Note: the PDK is modified. The flow below ran on ASAP7 with modified .lib files, in which the cells' delays, pin capacitances and power were randomly rescaled. The results are therefore not those of the original ASAP7. The other PDK files (.lef, .gds, wire RC) are unchanged.

===== config.mk =====
export PLATFORM = asap7
export DESIGN_NAME = motoro3_pwm_gen_multi_flat
export DESIGN_NICKNAME = d
export VERILOG_FILES = /design/src/rtl/motoro3_pwm_gen_multi_if.sv /design/src/rtl/motoro3_pwm_gen_multi.sv /design/src/flat_wrapper.sv
export SDC_FILE = /design/constraint.sdc
export NUM_CORES = 1
export LEC_CHECK = 0
export BC_NLDM_LIB_FILES = /design/modified/asap7sc7p5t_AO_RVT_FF_nldm_211120.lib /design/modified/asap7sc7p5t_INVBUF_RVT_FF_nldm_220122.lib /design/modified/asap7sc7p5t_OA_RVT_FF_nldm_211120.lib /design/modified/asap7sc7p5t_SIMPLE_RVT_FF_nldm_211120.lib /design/modified/asap7sc7p5t_SEQ_RVT_FF_nldm_220123.lib
export BUFFER_PORTS_ARGS = -buffer_cell BUFx2_ASAP7_75t_R
export CAP_MARGIN = 20
export CORE_MARGIN = 3
export CORE_UTILIZATION = 45
export CORNER = BC
export DETAILED_ROUTE_END_ITERATION = 10
export PLACE_DENSITY = 0.64
export SYNTH_ARGS = -nofsm -noshare
export SYNTH_HDL_FRONTEND = slang
export SYNTH_SLANG_ARGS = --single-unit

===== constraint.sdc =====
# times in ps, capacitances in fF
create_clock -name clk -period 790 [get_ports clk]
set_input_delay 79 -clock clk [delete_from_list [all_inputs] [get_ports clk]]
set_output_delay 79 -clock clk [all_outputs]
set_load 2 [all_outputs]

===== src/rtl/motoro3_pwm_gen_multi_if.sv =====
// Bundle between the commutation sequencer and the PWM generator.
// master = sequencer side (drives enables/config), slave = PWM generator.
interface motoro3_pwm_gen_multi_if #(
  parameter int CNT_W = 13
);
  logic             aE;
  logic             bE;
  logic             cE;
  logic             m3cntLast1;
  logic             cfgWr;
  logic [CNT_W-1:0] dutyIn;
  logic [CNT_W-1:0] periodIn;
  logic             pwm;
  logic             periodEnd;
  logic             dutyClamped;

  modport master (
    output aE, bE, cE, m3cntLast1, cfgWr, dutyIn, periodIn,
    input  pwm, periodEnd, dutyClamped
  );

  modport slave (
    input  aE, bE, cE, m3cntLast1, cfgWr, dutyIn, periodIn,
    output pwm, periodEnd, dutyClamped
  );
endinterface


===== src/rtl/motoro3_pwm_gen_multi.sv =====
// Double-buffered PWM generator with min on/off pulse suppression; pwm is registered (1 clk after load).
// Optional soft-start ramp on duty increases: define MOTORO3_PWM_SOFTSTART_EN.
module motoro3_pwm_gen_multi #(
  parameter int CNT_W     = 13,
  parameter int MIN_ON    = 32,
  parameter int MIN_OFF   = 32,
  parameter int RAMP_STEP = 4
) (
  input  logic                       clk,
  input  logic                       nRst,
  motoro3_pwm_gen_multi_if.slave     bus
);

  typedef logic [CNT_W-1:0] cnt_t;

  localparam cnt_t MIN_ON_C  = cnt_t'(MIN_ON);
  localparam cnt_t MIN_OFF_C = cnt_t'(MIN_OFF);
  localparam cnt_t ONE       = cnt_t'(1);
  localparam cnt_t TWO       = cnt_t'(2);

  if (CNT_W < 2 || MIN_ON < 1 || MIN_OFF < 0 || RAMP_STEP < 1) begin : g_param_chk
    $error("motoro3_pwm_gen_multi: illegal parameter set");
  end

  // A zero duty is caught by the MIN_ON test, since MIN_ON >= 1.
  function automatic cnt_t clamp_duty(input cnt_t d, input cnt_t p);
    cnt_t r;
    r = d;
    if (d < MIN_ON_C)
      r = '0;
    else if ((d < p) && ((p - d) < MIN_OFF_C))
      r = p;
    return r;
  endfunction

  cnt_t cnt, p_act, d_act, sh_d, sh_p;
  logic idle_q, pwm_q, pe_q, clamped_q;

  logic idle, last, load;
  cnt_t per_in, duty_in, tgt, d_new, p_nxt, d_nxt, cnt_nxt;
  logic pwm_nxt, pe_nxt;

`ifdef MOTORO3_PWM_SOFTSTART_EN
  localparam cnt_t RAMP_C = cnt_t'(RAMP_STEP);
  cnt_t ramp;
`endif

  always_comb begin
    per_in  = (bus.periodIn < TWO) ? TWO : bus.periodIn;
    duty_in = (bus.dutyIn > per_in) ? per_in : bus.dutyIn;

    idle = !(bus.aE || bus.bE || bus.cE);
    last = (cnt == p_act - ONE);
    load = idle || last || bus.m3cntLast1;

`ifdef MOTORO3_PWM_SOFTSTART_EN
    // Ramp base is the pre-clamp target so it can grow through the MIN_ON dead zone.
    if (idle)
      tgt = '0;
    else if ((sh_d > ramp) && ((sh_d - ramp) > RAMP_C))
      tgt = ramp + RAMP_C;
    else
      tgt = sh_d;
`else
    tgt = sh_d;
`endif

    d_new = clamp_duty(tgt, sh_p);
    p_nxt = load ? sh_p  : p_act;
    d_nxt = load ? d_new : d_act;

    // First enabled cycle after idle restarts the period so it runs a full Pact.
    cnt_nxt = (load || idle_q) ? '0 : cnt + ONE;
    pwm_nxt = !idle && (cnt_nxt < d_nxt);
    pe_nxt  = !idle && (cnt_nxt == p_nxt - ONE);
  end

  always_ff @(posedge clk or negedge nRst) begin
    if (!nRst) begin
      sh_d <= '0;
      sh_p <= '1;
    end else if (bus.cfgWr) begin
      sh_d <= duty_in;
      sh_p <= per_in;
    end
  end

  always_ff @(posedge clk or negedge nRst) begin
    if (!nRst) begin
      cnt       <= '0;
      p_act     <= '1;
      d_act     <= '0;
      idle_q    <= 1'b1;
      pwm_q     <= 1'b0;
      pe_q      <= 1'b0;
      clamped_q <= 1'b0;
    end else begin
      cnt    <= cnt_nxt;
      p_act  <= p_nxt;
      d_act  <= d_nxt;
      idle_q <= idle;
      pwm_q  <= pwm_nxt;
      pe_q   <= pe_nxt;
      if (load)
        clamped_q <= (d_new != tgt);
    end
  end

`ifdef MOTORO3_PWM_SOFTSTART_EN
  always_ff @(posedge clk or negedge nRst) begin
    if (!nRst)
      ramp <= '0;
    else if (load)
      ramp <= tgt;
  end
`endif

  assign bus.pwm         = pwm_q;
  assign bus.periodEnd   = pe_q;
  assign bus.dutyClamped = clamped_q;

endmodule


===== src/flat_wrapper.sv =====
// flat-port wrapper written by rule: the top's interface ports become plain ports
module motoro3_pwm_gen_multi_flat 
#(
  parameter int CNT_W     = 13,
  parameter int MIN_ON    = 32,
  parameter int MIN_OFF   = 32,
  parameter int RAMP_STEP = 4
)
  (clk, nRst, bus_aE, bus_bE, bus_cE, bus_m3cntLast1, bus_cfgWr, bus_dutyIn, bus_periodIn, bus_pwm, bus_periodEnd, bus_dutyClamped);
  motoro3_pwm_gen_multi_if #(.CNT_W(CNT_W)) bus_i ();
  input  logic clk;
  input  logic nRst;
  input wire logic [$bits(bus_i.aE)-1:0] bus_aE;
  input wire logic [$bits(bus_i.bE)-1:0] bus_bE;
  input wire logic [$bits(bus_i.cE)-1:0] bus_cE;
  input wire logic [$bits(bus_i.m3cntLast1)-1:0] bus_m3cntLast1;
  input wire logic [$bits(bus_i.cfgWr)-1:0] bus_cfgWr;
  input wire logic [$bits(bus_i.dutyIn)-1:0] bus_dutyIn;
  input wire logic [$bits(bus_i.periodIn)-1:0] bus_periodIn;
  output wire logic [$bits(bus_i.pwm)-1:0] bus_pwm;
  output wire logic [$bits(bus_i.periodEnd)-1:0] bus_periodEnd;
  output wire logic [$bits(bus_i.dutyClamped)-1:0] bus_dutyClamped;
  assign bus_i.aE = bus_aE;
  assign bus_i.bE = bus_bE;
  assign bus_i.cE = bus_cE;
  assign bus_i.m3cntLast1 = bus_m3cntLast1;
  assign bus_i.cfgWr = bus_cfgWr;
  assign bus_i.dutyIn = bus_dutyIn;
  assign bus_i.periodIn = bus_periodIn;
  assign bus_pwm = bus_i.pwm;
  assign bus_periodEnd = bus_i.periodEnd;
  assign bus_dutyClamped = bus_i.dutyClamped;
  motoro3_pwm_gen_multi #(.CNT_W(CNT_W), .MIN_ON(MIN_ON), .MIN_OFF(MIN_OFF), .RAMP_STEP(RAMP_STEP)) u_core (.clk(clk), .nRst(nRst), .bus(bus_i));
endmodule

===== asap7_excerpts/config.mk =====
# From asap7/config.mk (excerpt)
# A value set with ?= is a default, which the design's own settings replace.
export DONT_USE_CELLS          = *x1p*_ASAP7* *xp*_ASAP7*
export DONT_USE_CELLS          += SDF* ICG*
export IO_PLACER_H             ?= M4
export IO_PLACER_V             ?= M5
export PLACE_DENSITY ?= 0.60
export MIN_ROUTING_LAYER       ?= M2
export MIN_CLK_ROUTING_LAYER   ?= M4
export MAX_ROUTING_LAYER       ?= M7

===== asap7_excerpts/tech.lef =====
# From asap7/lef/asap7_tech_1x_201209.lef (excerpt)
LAYER M2
  TYPE ROUTING ;
  DIRECTION HORIZONTAL ;
  WIDTH 0.018 ;
  PITCH 0.045 0.036 ;
END M2
LAYER M3
  TYPE ROUTING ;
  DIRECTION VERTICAL ;
  PITCH 0.036 ;
  WIDTH 0.018 ;
END M3
LAYER M4
  TYPE ROUTING ;
  DIRECTION HORIZONTAL ;
  PITCH 0.048 ;
  WIDTH 0.024 ;
END M4
LAYER M5
  TYPE ROUTING ;
  DIRECTION VERTICAL ;
  PITCH 0.048 ;
  WIDTH 0.024 ;
END M5
LAYER M6
  TYPE ROUTING ;
  DIRECTION HORIZONTAL ;
  PITCH 0.064 ;
  WIDTH 0.032 ;
END M6
LAYER M7
  TYPE ROUTING ;
  DIRECTION VERTICAL ;
  PITCH 0.064 ;
  WIDTH 0.032 ;
  TYPE ROUTING ;
  DIRECTION VERTICAL ;
END M7
# From asap7/lef/asap7sc7p5t_28_R_1x_220121a.lef (excerpt)
SITE asap7sc7p5t
  CLASS CORE ;
  SIZE 0.054 BY 0.270 ;
END asap7sc7p5t

===== asap7_excerpts/setRC.tcl =====
# From asap7/setRC.tcl (excerpt)
# Resistance in kohm and capacitance in fF, per um of wire. Final timing uses extracted values instead.
set_layer_rc -layer M2 -resistance 4.62311E-02 -capacitance 1.84542E-01
set_layer_rc -layer M3 -resistance 3.63251E-02 -capacitance 1.53955E-01
set_layer_rc -layer M4 -resistance 2.03083E-02 -capacitance 1.89434E-01
set_layer_rc -layer M5 -resistance 1.93005E-02 -capacitance 1.71593E-01
set_layer_rc -layer M6 -resistance 1.18619E-02 -capacitance 1.76146E-01
set_layer_rc -layer M7 -resistance 1.25311E-02 -capacitance 1.47030E-01
set_wire_rc -signal -resistance 3.23151E-02 -capacitance 1.73323E-01
set_wire_rc -clock -resistance 5.13971E-02 -capacitance 1.44549E-01

===== asap7_excerpts/modified/cells.lib =====
/* modified .lib (not the original values) */
/* Excerpt of the modified library that the flow read. It holds, for a selection of cell families,
   the type with the most total area after synthesis of run 1. Some cells of the worst setup path
   after layout of run 1 are included. Delay tables are given for some arcs of that path, cut to the
   rows and columns near its slews and loads. Where several tables fit an arc's edges, the slowest
   sets its delay; tables that set no delay on this path are left out. The other tables are samples,
   cut to their first index points. Units and nominal conditions, the same in each file, are given
   once. Other cells, attributes and tables are omitted. */
/* /design/modified/asap7sc7p5t_AO_RVT_FF_nldm_211120.lib (modified) */
library (asap7sc7p5t_AO_RVT_FF_nldm_211120) {
  delay_model : table_lookup;
  capacitive_load_unit (1,ff);
  leakage_power_unit : "1pW";
  time_unit : "1ps";
  voltage_unit : "1V";
  nom_voltage : 0.77;
  lu_table_template (delay_template_7x7_x1) {
    variable_1 : input_net_transition;
    variable_2 : total_output_net_capacitance;
  }
  cell (AO21x1_ASAP7_75t_R) {
    area : 0.08748;
    leakage_power () {
      value : 65.6121;
    }
    pin (Y) {
      direction : output;
      function : "(A1 * A2) + (B)";
      timing () {
        related_pin : "A1";
        timing_sense : positive_unate;
        timing_type : combinational;
        cell_rise (delay_template_7x7_x1) {
          index_1 ("5, 10");
          index_2 ("0.72, 1.44, 2.88");
          values ( \
            "12.3055, 14.5756, 18.6417", \
            "13.1817, 15.4555, 19.5162" \
          );
        }
      }
    }
    pin (A1) {
      direction : input;
      capacitance : 0.520807;
    }
    pin (A2) {
      direction : input;
      capacitance : 0.532705;
    }
    pin (B) {
      direction : input;
      capacitance : 0.532949;
    }
  }
}
/* /design/modified/asap7sc7p5t_INVBUF_RVT_FF_nldm_220122.lib (modified) */
library (asap7sc7p5t_INVBUF_RVT_FF_nldm_211120) {
  lu_table_template (delay_template_7x7_x1) {
    variable_1 : input_net_transition;
    variable_2 : total_output_net_capacitance;
  }
  cell (BUFx2_ASAP7_75t_R) {
    area : 0.0729;
    leakage_power () {
      value : 56.5361;
    }
    pin (Y) {
      direction : output;
      function : "A";
    }
    pin (A) {
      direction : input;
      capacitance : 0.594353;
    }
  }
  cell (BUFx3_ASAP7_75t_R) {
    area : 0.08748;
    pin (Y) {
      direction : output;
      function : "A";
      timing () {
        related_pin : "A";
        timing_sense : positive_unate;
        timing_type : combinational;
        cell_rise (delay_template_7x7_x1) {
          index_1 ("10, 20, 40");
          index_2 ("11.52, 23.04");
          values ( \
            "28.9441, 41.9019", \
            "32.3297, 45.2918", \
            "37.0653, 49.97" \
          );
        }
      }
    }
    pin (A) {
      direction : input;
      capacitance : 0.714318;
    }
  }
  cell (INVx1_ASAP7_75t_R) {
    area : 0.04374;
    leakage_power () {
      value : 16.3081;
    }
    pin (Y) {
      direction : output;
      function : "!A";
      timing () {
        related_pin : "A";
        timing_sense : negative_unate;
        timing_type : combinational;
        cell_rise (delay_template_7x7_x1) {
          index_1 ("5, 10");
          index_2 ("0.72, 1.44");
          values ( \
            "9.47243, 13.0742", \
            "12.168, 16.1412" \
          );
        }
      }
    }
    pin (A) {
      direction : input;
      capacitance : 0.74525;
    }
  }
}
/* /design/modified/asap7sc7p5t_OA_RVT_FF_nldm_211120.lib (modified) */
library (asap7sc7p5t_OA_RVT_FF_nldm_211120) {
  lu_table_template (delay_template_7x7_x1) {
    variable_1 : input_net_transition;
    variable_2 : total_output_net_capacitance;
  }
  cell (OA211x2_ASAP7_75t_R) {
    area : 0.11664;
    leakage_power () {
      value : 84.5999;
    }
    pin (Y) {
      direction : output;
      function : "(A1 * B * C) + (A2 * B * C)";
      timing () {
        related_pin : "C";
        timing_sense : positive_unate;
        timing_type : combinational;
        when : "(A1 * A2 * B)";
        cell_fall (delay_template_7x7_x1) {
          index_1 ("10, 20");
          index_2 ("1.44, 2.88, 5.76");
          values ( \
            "32.9712, 36.3265, 41.6478", \
            "36.744, 40.105, 45.4089" \
          );
        }
      }
    }
    pin (A1) {
      direction : input;
      capacitance : 0.616929;
    }
    pin (A2) {
      direction : input;
      capacitance : 0.650278;
    }
    pin (B) {
      direction : input;
      capacitance : 0.498199;
    }
    pin (C) {
      direction : input;
      capacitance : 0.509878;
    }
  }
}
/* /design/modified/asap7sc7p5t_SIMPLE_RVT_FF_nldm_211120.lib (modified) */
library (asap7sc7p5t_SIMPLE_RVT_FF_nldm_250407) {
  lu_table_template (delay_template_7x7) {
    variable_1 : input_net_transition;
    variable_2 : total_output_net_capacitance;
  }
  power_lut_template (power_template_7x7) {
    variable_1 : input_transition_time;
    variable_2 : total_output_net_capacitance;
  }
  cell (AND2x2_ASAP7_75t_R) {
    area : 0.08748;
    cell_leakage_power : 54.8337;
    leakage_power () {
      value : 54.8337;
    }
    pin (Y) {
      direction : output;
      function : "(A * B)";
      internal_power () {
        related_pin : "B";
        rise_power (power_template_7x7) {
          index_1 ("5, 10, 20");
          index_2 ("1.44, 2.88, 5.76");
          values ( \
            "0.386908, 0.399828, 0.412264", \
            "0.381057, 0.392351, 0.406045", \
            "0.373695, 0.38068, 0.395348" \
          );
        }
      }
    }
    pin (A) {
      direction : input;
      capacitance : 0.593803;
    }
    pin (B) {
      direction : input;
      capacitance : 0.605862;
    }
  }
  cell (AND5x2_ASAP7_75t_R) {
    area : 0.2916;
    pin (Y) {
      direction : output;
      function : "(A * B * C * D * E)";
      timing () {
        related_pin : "E";
        timing_sense : positive_unate;
        timing_type : combinational;
        cell_fall (delay_template_7x7) {
          index_1 ("40, 80");
          index_2 ("5.76, 11.52, 23.04");
          values ( \
            "54.24, 64.5857, 84.1373", \
            "68.5739, 79.078, 98.5936" \
          );
        }
      }
    }
    pin (A) {
      direction : input;
      capacitance : 1.14096;
    }
    pin (B) {
      direction : input;
      capacitance : 1.09053;
    }
    pin (C) {
      direction : input;
      capacitance : 1.12391;
    }
    pin (D) {
      direction : input;
      capacitance : 1.08894;
    }
    pin (E) {
      direction : input;
      capacitance : 1.07664;
    }
  }
  cell (MAJx2_ASAP7_75t_R) {
    area : 0.13122;
    cell_leakage_power : 90.0204;
    leakage_power () {
      value : 90.0204;
    }
    pin (Y) {
      direction : output;
      function : "(A * B) + (A * C) + (B * C)";
      timing () {
        related_pin : "A";
        timing_sense : positive_unate;
        timing_type : combinational;
        cell_rise (delay_template_7x7) {
          index_1 ("5, 10");
          index_2 ("1.44, 2.88, 5.76");
          values ( \
            "17.5831, 20.3034, 24.9571", \
            "19.1113, 21.8274, 26.4698" \
          );
        }
      }
    }
    pin (A) {
      direction : input;
      capacitance : 0.52147;
    }
    pin (B) {
      direction : input;
      capacitance : 0.988053;
    }
    pin (C) {
      direction : input;
      capacitance : 0.850877;
    }
  }
  cell (NAND2x1_ASAP7_75t_R) {
    area : 0.08748;
    cell_leakage_power : 41.623;
    leakage_power () {
      value : 41.623;
    }
    pin (Y) {
      direction : output;
      function : "(!A) + (!B)";
    }
    pin (A) {
      direction : input;
      capacitance : 0.841604;
    }
    pin (B) {
      direction : input;
      capacitance : 0.842829;
    }
  }
  cell (NAND2x2_ASAP7_75t_R) {
    area : 0.1458;
    pin (Y) {
      direction : output;
      function : "(!A) + (!B)";
      timing () {
        related_pin : "B";
        timing_sense : negative_unate;
        timing_type : combinational;
        cell_rise (delay_template_7x7) {
          index_1 ("80, 160");
          index_2 ("1.44, 2.88");
          values ( \
            "21.1675, 26.678", \
            "29.9442, 37.0621" \
          );
        }
      }
    }
    pin (A) {
      direction : input;
      capacitance : 1.63729;
    }
    pin (B) {
      direction : input;
      capacitance : 1.73297;
    }
  }
  cell (NOR2x1_ASAP7_75t_R) {
    area : 0.08748;
    cell_leakage_power : 28.8999;
    leakage_power () {
      value : 28.8999;
    }
    pin (Y) {
      direction : output;
      function : "(!A * !B)";
      timing () {
        related_pin : "B";
        timing_sense : negative_unate;
        timing_type : combinational;
        cell_fall (delay_template_7x7) {
          index_1 ("10, 20");
          index_2 ("5.76, 11.52, 23.04");
          values ( \
            "31.0078, 52.4514, 95.1355", \
            "36.0181, 57.5387, 100.314" \
          );
        }
      }
    }
    pin (A) {
      direction : input;
      capacitance : 0.904235;
    }
    pin (B) {
      direction : input;
      capacitance : 0.916478;
    }
  }
  cell (OR3x1_ASAP7_75t_R) {
    area : 0.08748;
    cell_leakage_power : 55.3331;
    leakage_power () {
      value : 55.3331;
    }
    pin (Y) {
      direction : output;
      function : "(A) + (B) + (C)";
      timing () {
        related_pin : "C";
        timing_sense : positive_unate;
        timing_type : combinational;
        cell_fall (delay_template_7x7) {
          index_1 ("5, 10, 20, 40");
          index_2 ("0.72, 1.44, 2.88");
          values ( \
            "37.3239, 42.1757, 50.2258", \
            "38.9954, 43.8454, 51.8934", \
            "42.2135, 47.0412, 55.0929", \
            "47.0351, 52.0221, 60.3063" \
          );
        }
      }
    }
    pin (A) {
      direction : input;
      capacitance : 0.594862;
    }
    pin (B) {
      direction : input;
      capacitance : 0.558;
    }
    pin (C) {
      direction : input;
      capacitance : 0.588104;
    }
  }
  cell (TIEHIx1_ASAP7_75t_R) {
    area : 0.04374;
    cell_leakage_power : 0.501611;
    leakage_power () {
      value : 0.501611;
    }
    pin (H) {
      direction : output;
      function : "1";
    }
  }
  cell (XNOR2x1_ASAP7_75t_R) {
    area : 0.17496;
    pin (Y) {
      direction : output;
      function : "(A * B) + (!A * !B)";
      timing () {
        related_pin : "A";
        timing_sense : positive_unate;
        timing_type : combinational;
        when : "B";
        cell_fall (delay_template_7x7) {
          index_1 ("20, 40");
          index_2 ("0.72, 1.44");
          values ( \
            "18.4111, 20.1888", \
            "22.5923, 24.4139" \
          );
        }
      }
    }
    pin (A) {
      direction : input;
      capacitance : 1.29454;
    }
    pin (B) {
      direction : input;
      capacitance : 1.30841;
    }
  }
  cell (XNOR2x2_ASAP7_75t_R) {
    area : 0.16038;
    cell_leakage_power : 72.5516;
    leakage_power () {
      value : 72.5516;
    }
    pin (Y) {
      direction : output;
      function : "(A * B) + (!A * !B)";
      internal_power () {
        related_pin : "B";
        rise_power (power_template_7x7) {
          index_1 ("5, 10");
          index_2 ("1.44, 2.88, 5.76");
          values ( \
            "0.973758, 0.989125, 1.00217", \
            "0.964455, 0.978903, 0.992742" \
          );
        }
      }
    }
    pin (A) {
      direction : input;
      capacitance : 0.833325;
    }
    pin (B) {
      direction : input;
      capacitance : 0.781042;
    }
  }
}
/* /design/modified/asap7sc7p5t_SEQ_RVT_FF_nldm_220123.lib (modified) */
library (asap7sc7p5t_SEQ_RVT_FF_nldm_220123) {
  lu_table_template (delay_template_7x7) {
    variable_1 : input_net_transition;
    variable_2 : total_output_net_capacitance;
  }
  power_lut_template (passive_power_template_7x1) {
    variable_1 : input_transition_time;
  }
  cell (DFFASRHQNx1_ASAP7_75t_R) {
    area : 0.37908;
    leakage_power () {
      value : 114.403;
    }
    pin (QN) {
      direction : output;
      function : "IQN";
      timing () {
        related_pin : "CLK";
        timing_sense : non_unate;
        timing_type : rising_edge;
        cell_fall (delay_template_7x7) {
          index_1 ("5, 10, 20");
          index_2 ("2.88, 5.76, 11.52");
          values ( \
            "67.7971, 81.7654, 104.292", \
            "70.027, 83.9911, 106.517", \
            "74.0937, 88.0585, 110.581" \
          );
        }
      }
    }
    pin (CLK) {
      direction : input;
      capacitance : 0.392459;
      internal_power () {
        when : "(!D * !RESETN * !SETN * !QN)";
        rise_power (passive_power_template_7x1) {
          index_1 ("5, 10, 20");
          values ( \
            "0.18732, 0.18461, 0.181984" \
          );
        }
      }
    }
    pin (D) {
      direction : input;
      capacitance : 0.486275;
    }
    pin (RESETN) {
      direction : input;
      capacitance : 0.626269;
    }
    pin (SETN) {
      direction : input;
      capacitance : 0.908279;
    }
    ff (IQN,IQNN) {
      clear : "!SETN";
      clocked_on : "CLK";
      next_state : "!D";
      preset : "!RESETN";
    }
  }
}

Results with the modified .lib:
### Cells and area after synthesis of run 1, for the excerpt's cell types

Instances and area
* DFFASRHQNx1: count 69, total area 26.157 sq um
* XNOR2x2: count 45, total area 7.217 sq um
* AND2x2: count 53, total area 4.636 sq um
* AO21x1: count 41, total area 3.587 sq um
* NAND2x1: count 39, total area 3.412 sq um
* INVx1: count 76, total area 3.324 sq um
* OR3x1: count 38, total area 3.324 sq um
* OA211x2: count 28, total area 3.266 sq um
* BUFx2: count 28, total area 2.041 sq um
* NOR2x1: count 16, total area 1.400 sq um
* MAJx2: count 9, total area 1.181 sq um
* AND5x2: count 1, total area 0.292 sq um
* BUFx3: count 3, total area 0.262 sq um
* XNOR2x1: count 1, total area 0.175 sq um
* NAND2x2: count 1, total area 0.146 sq um
* TIEHIx1: count 1, total area 0.044 sq um
* other types (27): count 225, total area 28.839 sq um
* total: count 674, total area 89.302 sq um

### Worst setup path after layout of run 1, arc by arc

With extracted wires. A load is pins plus wire; the timer also models wire resistance, so a delay can differ from the table's value at that load.

* kind: register to register
* launch clock arrival: 59.0 ps

Arcs
* DFFASRHQNx1: timing arc CLK to QN, edges rise to fall, input wire delay 0.0 ps, input transition 18.1 ps, fanout 7, output load 6.41 fF, cell delay 89.6 ps
* AND5x2: timing arc E to Y, edges fall to fall, input wire delay 0.3 ps, input transition 65.0 ps, fanout 4, output load 3.53 fF, cell delay 59.1 ps
* XNOR2x1: timing arc A to Y, edges fall to fall, input wire delay 0.2 ps, input transition 20.1 ps, fanout 1, output load 0.63 fF, cell delay 18.2 ps
* OR3x1: timing arc C to Y, edges fall to fall, input wire delay 0.0 ps, input transition 10.0 ps, fanout 2, output load 1.84 fF, cell delay 46.0 ps
* OR3x1: timing arc C to Y, edges fall to fall, input wire delay 0.1 ps, input transition 27.0 ps, fanout 1, output load 0.67 fF, cell delay 43.5 ps
* OR5x1: timing arc D to Y, edges fall to fall, input wire delay 0.1 ps, input transition 16.1 ps, fanout 7, output load 7.19 fF, cell delay 99.8 ps
* NAND2x2: timing arc B to Y, edges fall to rise, input wire delay 2.4 ps, input transition 86.7 ps, fanout 3, output load 2.83 fF, cell delay 27.3 ps
* BUFx3: timing arc A to Y, edges rise to rise, input wire delay 0.2 ps, input transition 37.9 ps, fanout 17, output load 18.81 fF, cell delay 42.6 ps
* AND2x2: timing arc B to Y, edges rise to rise, input wire delay 1.9 ps, input transition 55.9 ps, fanout 2, output load 1.79 fF, cell delay 34.9 ps
* NOR2x1: timing arc B to Y, edges rise to fall, input wire delay 0.2 ps, input transition 15.1 ps, fanout 7, output load 5.92 fF, cell delay 33.9 ps
* OR5x1: timing arc C to Y, edges fall to fall, input wire delay 0.6 ps, input transition 58.5 ps, fanout 4, output load 3.63 fF, cell delay 92.0 ps
* OR2x6: timing arc B to Y, edges fall to fall, input wire delay 0.4 ps, input transition 52.9 ps, fanout 3, output load 3.14 fF, cell delay 52.3 ps
* AND4x1: timing arc D to Y, edges fall to fall, input wire delay 0.1 ps, input transition 17.3 ps, fanout 1, output load 0.96 fF, cell delay 23.4 ps
* OR3x1: timing arc C to Y, edges fall to fall, input wire delay 0.1 ps, input transition 11.4 ps, fanout 1, output load 0.55 fF, cell delay 38.3 ps
* OA211x2: timing arc C to Y, edges fall to fall, input wire delay 0.0 ps, input transition 14.3 ps, fanout 1, output load 0.54 fF, cell delay 32.5 ps

* data arrival time: 799.1 ps
* data required time: 844.3 ps
* setup slack: 45.2 ps

Results with the modified .lib:
==> reports/qor.csv, run 1 <==
stage,metric,value,unit
outcome,status,completed,
clocking,path_clk_slew,18,ps
cells_and_area,drive_above_1_share,33.7,%
power_and_ir_drop,switching_share,48.6,%
power_and_ir_drop,power.total,0.292,mW
timing,maxSlewViolCount,0,
yosys,syn_area_per_cell,0.132,sq um
clocking,post-cts-setup-buffers,0,
placed_design,gp_congestion,0.554,
die,fp.dieArea,403,sq um
route,drt_iter0_drc,187,
route,firstDrtPassIters,4,
cells_and_area,insertedDiodeCount,0,
yosys,synthFlopType,DFFASRHQNx1,
power_and_ir_drop,peakVddDrop,0.762,mV
run,maxCapViolations,0,
worst_hold_path,hold_path_class,in -> reg,
timing,tightest_slew,187,ps
clocking,clockBufferDepth,2,
timing,rsz0062_at_grt,false,
placed_design,dp_hpwl,1560,um
clocking,worstSkewPairLatency,60,ps
timing,period_share,94.3,%
grt,grt_max_degree,70,
clocking,cts_sinks,69,
yosys,yosys_warnings,1,
timing,min_period,745,ps
yosys,ys_types,43,
clocking,cts_resized,0,
yosys,synth.ff_latch_count,69,
die,fp.coreArea,193,sq um
clocking,cts_buffers,9,
yosys,syn_area,89.3,sq um
power_and_ir_drop,clkPwrFrac,20.7,%
setup_path,crit_fanout,17,
power_and_ir_drop,p_switching,0.142,mW
grt,grtUsageTotal,5.68,%
cells_and_area,fin_nets,795,
grt,grt_first_pass_wirelength,3030,um
yosys,yosysSeqAreaShare,29.3,%
cells_and_area,final_design_area_no_fill,97.1,sq um
timing,finalClockSkew,3.61,ps
die,initial_core_util,46.2,%
clocking,ctsHoldBuffers,0,
yosys,async_flop_share,100,%
yosys,synth_cells,674,
timing,setup_violations,0,
route,routed_via_density,7.42,
setup_path,crit_type,reg -> reg,
cells_and_area,final_cells,867,
power_and_ir_drop,power_frac_comb,49.8,%
grt,overflow,0,
die,io_pins,36,
route,drt_wl_total,1930,um
die,die_x,20.1,um
clocking,cts_tree,done,
clocking,root_buffer,BUFx4,
power_and_ir_drop,internal-power,0.150,mW
timing,clock.fmax,1340,MHz
placed_design,dp.cells,853,
die,rows,51,
timing,slew_headroom,41.6,%
setup_path,cp_data_arrival_time,799,ps
route,via_count,6429,
grt,grt_pass1_vias,6027,
cells_and_area,areaGrowthSynthToFinish,8.75,%
route,drtAntennaViolNets,0,
setup_path,required,844,ps
timing,tns,0,ps
placed_design,io_buffer_count,35,
power_and_ir_drop,p_leak,33.6,nW
power_and_ir_drop,powerDensity,3000,nW/um^2
timing,hold_viol,0,
route,routedWlPerCell,2.22,um
route,route.detailed.drc,0,
setup_path,cp-end-kind,flop,
placed_design,placedInstanceArea,95.9,sq um
die,die_h,20.1,um
setup_path,startpoint_type,flop,
clocking,h-tree-depth,3,
power_and_ir_drop,pwr-share-seq,29.5,%
==> worst max-delay path: stages (launching register included) <==
cell,delay (ps)
DFFASRHQNx1,90
AND5x2,59
XNOR2x1,18
OR3x1,46
OR3x1,44
OR5x1,100
NAND2x2,27
BUFx3,43
AND2x2,35
NOR2x1,34
OR5x1,92
OR2x6,52
AND4x1,23
OR3x1,38
OA211x2,33
==> sequential cells by signal, summed over array words and instances, names as in the netlist <==
| register | flops |
|---|---|
| u_core.sh_d | 13 |
| u_core.bus.dutyClamped | 1 |
| u_core.cnt | 13 |
| u_core.sh_p | 13 |
| u_core.p_act | 13 |
| u_core.d_act | 13 |
| u_core.bus.pwm | 1 |
| u_core.bus.periodEnd | 1 |
| u_core.idle_q | 1 |
==> placed cells by master, fill, tap and decap left out, types with 12 or more instances in the layout <==
cell,netlist,routed
OA211x2,28,28
OA21x2,23,23
NOR2x1,16,16
DFFASRHQNx1,69,69
INVx1,76,79
XNOR2x2,45,45
AO21x1,41,41
BUFx2,28,36
OAI21x1,17,17
AND5x1,12,12
AND4x1,14,14
NAND2x1,39,39
XOR2x2,17,17
AOI21x1,23,23
AND3x1,25,25
TIEHIx1,1,69
OR3x1,38,38
OR4x1,12,12
AND2x2,53,53
==> metal layers <==
| layer | track usage, % | up-vias | wire, um |
|---|---|---|---|
| M1 | - | 2506 | - |
| M2 | 11.2 | 3619 | 675 |
| M4 | 2.14 | 26 | 180 |
| M6 | 0 | 0 | 0 |
| M3 | 12.3 | 278 | 1020 |
| M7 | 0 | - | 0 |
| M5 | 1.75 | 0 | 51 |
==> kinds of logic after synthesis <==
| group | count (synthesis) | synth area share (%) |
|---|---|---|
| and+or+nand+nor | 238 | 25.7 |
| AOI/OAI and AO/OA | 187 | 26.0 |
| buffers and inverters | 107 | 6.30 |
| DFF | 69 | 29.3 |
| xor gates and xnor gates | 63 | 11.3 |
| adders and majority gates | 9 | 1.32 |
| other | 1 | 0.0490 |
==> per-stage QoR <==
| step | setup slack (ps) | hold slack, ps | utilization, % |
|---|---|---|---|
| 2_1_floorplan | 127 | 41.6 | - |
| 3_3_place_gp | 66.2 | 53.1 | 49.6 |
| 3_5_place_dp | 55.0 | 52.4 | 49.6 |
| 4_1_cts | 50.3 | 44.7 | 50.2 |
| 5_1_grt | 25.0 | 44.5 | 50.2 |
| 6_report | 45.2 | 47.2 | 50.2 |
==> final cells by class <==
type	instances	area (sq um)
Clock inverter	4	0.190
Sequential cell	69	26.2
Multi-Input combinational cell	497	57.5
Timing Repair Buffer	40	2.99
Clock buffer	10	0.991
Inverter	76	3.32
Tap cell	102	2.97
Tie cell	69	3.02
Fill cell	1014	96.2
==> cell usage after synthesis, types with 4 or more instances <==
master	count	area (sq um)
BUFx2	28	2.04
AOI22x1	6	0.875
NOR3x1	8	1.28
INVx1	76	3.32
AO221x1	8	1.17
AND2x2	53	4.64
AOI211x1	4	0.700
OR4x1	12	1.22
AND5x1	12	1.40
AND4x1	14	1.43
AO21x1	41	3.59
OAI21x1	17	1.98
OA31x2	7	1.53
OR5x1	4	0.467
AOI221x1	5	1.02
XNOR2x2	45	7.22
NAND2x1	39	3.41
AO22x1	4	0.525
XOR2x2	17	2.73
MAJx2	9	1.18
AOI21x1	23	2.68
DFFASRHQNx1	69	26.2
NAND3x1	5	0.802
OA21x2	23	2.35
AND3x1	25	2.19
OA211x2	28	3.27
OR3x1	38	3.32
AO32x1	7	0.816
NOR2x1	16	1.40
OR2x2	9	0.787
==> power groups by stage <==
stage | logic (mW) | registers (mW) | clock network [mW]
6_report | 0.145 | 0.0862 | 0.0604
5_1_grt | 0.152 | 0.0874 | 0.0664
4_1_cts | 0.144 | 0.0862 | 0.0626
3_5_place_dp | 0.144 | 0.0878 | 0
3_3_place_gp | 0.142 | 0.0874 | 0
2_1_floorplan | 0.128 | 0.0824 | 0
==> path summary, 6_finish.rpt <==
check | to | startpoint | cells past startpoint | slack, ps
max | u_core.bus.periodEnd | u_core.p_act[0] | 14 | 45
min | u_core.sh_d[12] | bus_dutyIn[12] | 3 | 47
max reg2reg | u_core.bus.periodEnd | u_core.p_act[0] | 14 | 45
min reg2reg | u_core.bus.dutyClamped | u_core.bus.dutyClamped | 1 | 53
max in group asynchronous | u_core.sh_p[1] | nRst | 2 | 636
min in group asynchronous | u_core.cnt[12] | nRst | 2 | 54
(Power assumes the default switching activity.)
==> inputs of run 2 (changes only) <==
CORE_ASPECT_RATIO = 1.1   (was not set)
Results with the modified .lib:
==> run 2 against run 1 <==
Compared with the run above:
- cell area up 0.45%
- clock skew up 0.81 ps
- hold slack worse by 2.9 ps
- clock-buffer cell count up 3
- global-route usage down 0.13 points
- critical endpoint unchanged
- non-clock buffer count unchanged
- critical path depth unchanged
- sequential share of layout area down 0.12 points
- first-iteration DRC count down 19%
- fmax down 0.62%
==> reports/qor.csv, run 2 (synthesis results as in run 1) <==
stage,metric,value,unit
die,die_x,19.4,um
die,rows,53,
grt,overflow,0,
timing,min_period,749,ps
cells_and_area,insertedDiodeCount,0,
clocking,cts_sinks,69,
setup_path,cpPeakStageDelay,104,ps
clocking,path_clk_slew,21,ps
clocking,h-tree-depth,3,
timing,holdWs,44.3,ps
worst_hold_path,hold_path_class,in -> reg,
grt,grt_pass1_vias,5888,
route,routed_via_density,7.43,
route,wl_m3,1040,um
route,routedWlPerCell,2.19,um
die,die_h,20.8,um
route,top_layer,M5,
setup_path,crit_fanout,17,
clocking,root_buffer,BUFx4,
die,io_pins,36,
grt,grtUsageTotal,5.55,%
timing,finalClockSkew,4.42,ps
cells_and_area,final_design_area_no_fill,97.6,sq um
placed_design,gp_congestion,0.579,
clocking,cts_tree,done,
cells_and_area,multi_input_area,57.5,sq um
route,firstDrtPassIters,4,
route,via_count,6484,
cells_and_area,final_common_cell,INVx1,
setup_path,crit_buf_inv,1,
clocking,worstSkewPairLatency,61,ps
power_and_ir_drop,peakVddDrop,0.772,mV
grt,grt_first_pass_wirelength,2980,um
setup_path,cp-end-kind,flop,
die,fp.dieArea,404,sq um
route,drtAntennaViolNets,0,
clocking,cts_buffers,9,
timing,rsz0062_at_grt,false,
cells_and_area,fin_nets,795,
timing,slew_headroom,38.0,%
run,maxCapViolations,0,
setup_path,crit_chain,AND5x2 > XNOR2x1 > OR3x1 > OR3x1 > OR5x1 > NAND2x2 > BUFx3 > AND2x2 > NOR2x1 > OR5x1 > OR2x6 > AND4x1 > OR3x1 > OA211x2,
clocking,clockBufferDepth,2,
route,route.detailed.drc,0,
grt,grt_max_degree,70,
cells_and_area,fillerInstances,1049,
timing,setup_violations,0,
setup_path,required,846,ps
cells_and_area,layout_common_cells,"INVx1, DFFASRHQNx1, TIEHIx1",
timing,tightest_slew,198,ps
timing,period_share,94.9,%
cells_and_area,final-seq-area,26.2,sq um
timing,tns,0,ps
power_and_ir_drop,powerDensity,3090,nW/um^2
clocking,ctsHoldBuffers,0,
placed_design,placedInstanceArea,96.1,sq um
route,drt_iter0_drc,152,
setup_path,crit_slowest_cell,OR5x1,
outcome,status,completed,
cells_and_area,drive_above_1_share,34.0,%
setup_path,startpoint_type,flop,
route,dr_wl_m4,150,um
clocking,cts_resized,0,
timing,hold_viol,0,
timing,maxSlewViolCount,0,
cells_and_area,fin_util,50.9,%
route,m2_length,690,um
setup_path,cp_data_arrival_time,806,ps
setup_path,crit_type,reg -> reg,
setup_path,cp_top_family,simple AND/OR/NAND/NOR gates,
die,initial_core_util,46.6,%
die,fp.coreArea,192,sq um
timing,clock.fmax,1330,MHz
route,drt_wl_total,1910,um
clocking,post-cts-setup-buffers,0,
placed_design,dp_hpwl,1540,um
power_and_ir_drop,p_leak,33.8,nW
cells_and_area,areaGrowthSynthToFinish,9.24,%
placed_design,io_buffer_count,35,
setup_path,crit_path_frequent_cell,OR3x1,
## run 2: cell count changes in the layout (fill, tap and decap cells not counted), sizes merged
cell / delta
INV: -1
BUF: +3
## run 2: final cells by class
| cell class | count | area share, % |
|---|---|---|
| multi-input combinational | 497 | 58.9 |
| clock buffer | 13 | 1.37 |
| tie | 69 | 3.09 |
| timing repair buffer | 40 | 3.06 |
| sequential | 69 | 26.8 |
| inverter | 76 | 3.41 |
| clock inverter | 3 | 0.164 |
| tap | 106 | 3.17 |
## run 2: final timing paths
check                                  startpoint                endpoint  slack, ps  cells after the start
setup / recovery                  u_core.p_act[0]    u_core.bus.periodEnd         41                     14
hold reg to reg            u_core.bus.dutyClamped  u_core.bus.dutyClamped         54                      1
setup reg to reg                  u_core.p_act[0]    u_core.bus.periodEnd         41                     14
max in group asynchronous                    nRst          u_core.sh_p[0]        631                      2
min in group asynchronous                    nRst          u_core.cnt[12]         49                      2
hold / removal                     bus_dutyIn[12]         u_core.sh_d[12]         44                      3
## run 2: power breakdown
part / switching (mW) / total [mW] / internal (mW)
clock network: 0.0414 / 0.0704 / 0.0291
registers: 0.0201 / 0.0862 / 0.0661
logic: 0.0835 / 0.145 / 0.0614
## run 2: metrics by stage
stage                     instances  setup WS [ps]  power (mW)
after floorplan                 742            127       0.210
after global placement          857           56.4       0.230
after detailed placement        857           45.1       0.232
after CTS                       873           41.5       0.302
after global routing            873           18.0       0.315
final                           873           40.6       0.301
## run 2: worst register-to-register path, stage by stage, from the launching register on
cell         delay (ps)
DFFASRHQNx1          90
AND5x2               60
XNOR2x1              19
OR3x1                46
OR3x1                44
OR5x1               104
NAND2x2              31
BUFx3                42
AND2x2               36
NOR2x1               33
OR5x1                94
OR2x6                54
AND4x1               22
OR3x1                38
OA211x2              33
## run 2: routing by layer
| metal | GRT usage [%] | vias to the layer above |
|---|---|---|
| M5 | 1.34 | 0 |
| M3 | 12.4 | 252 |
| M4 | 1.96 | 35 |
| M1 | - | 2508 |
| M7 | 0 | - |
| M6 | 0 | 0 |
| M2 | 10.9 | 3689 |
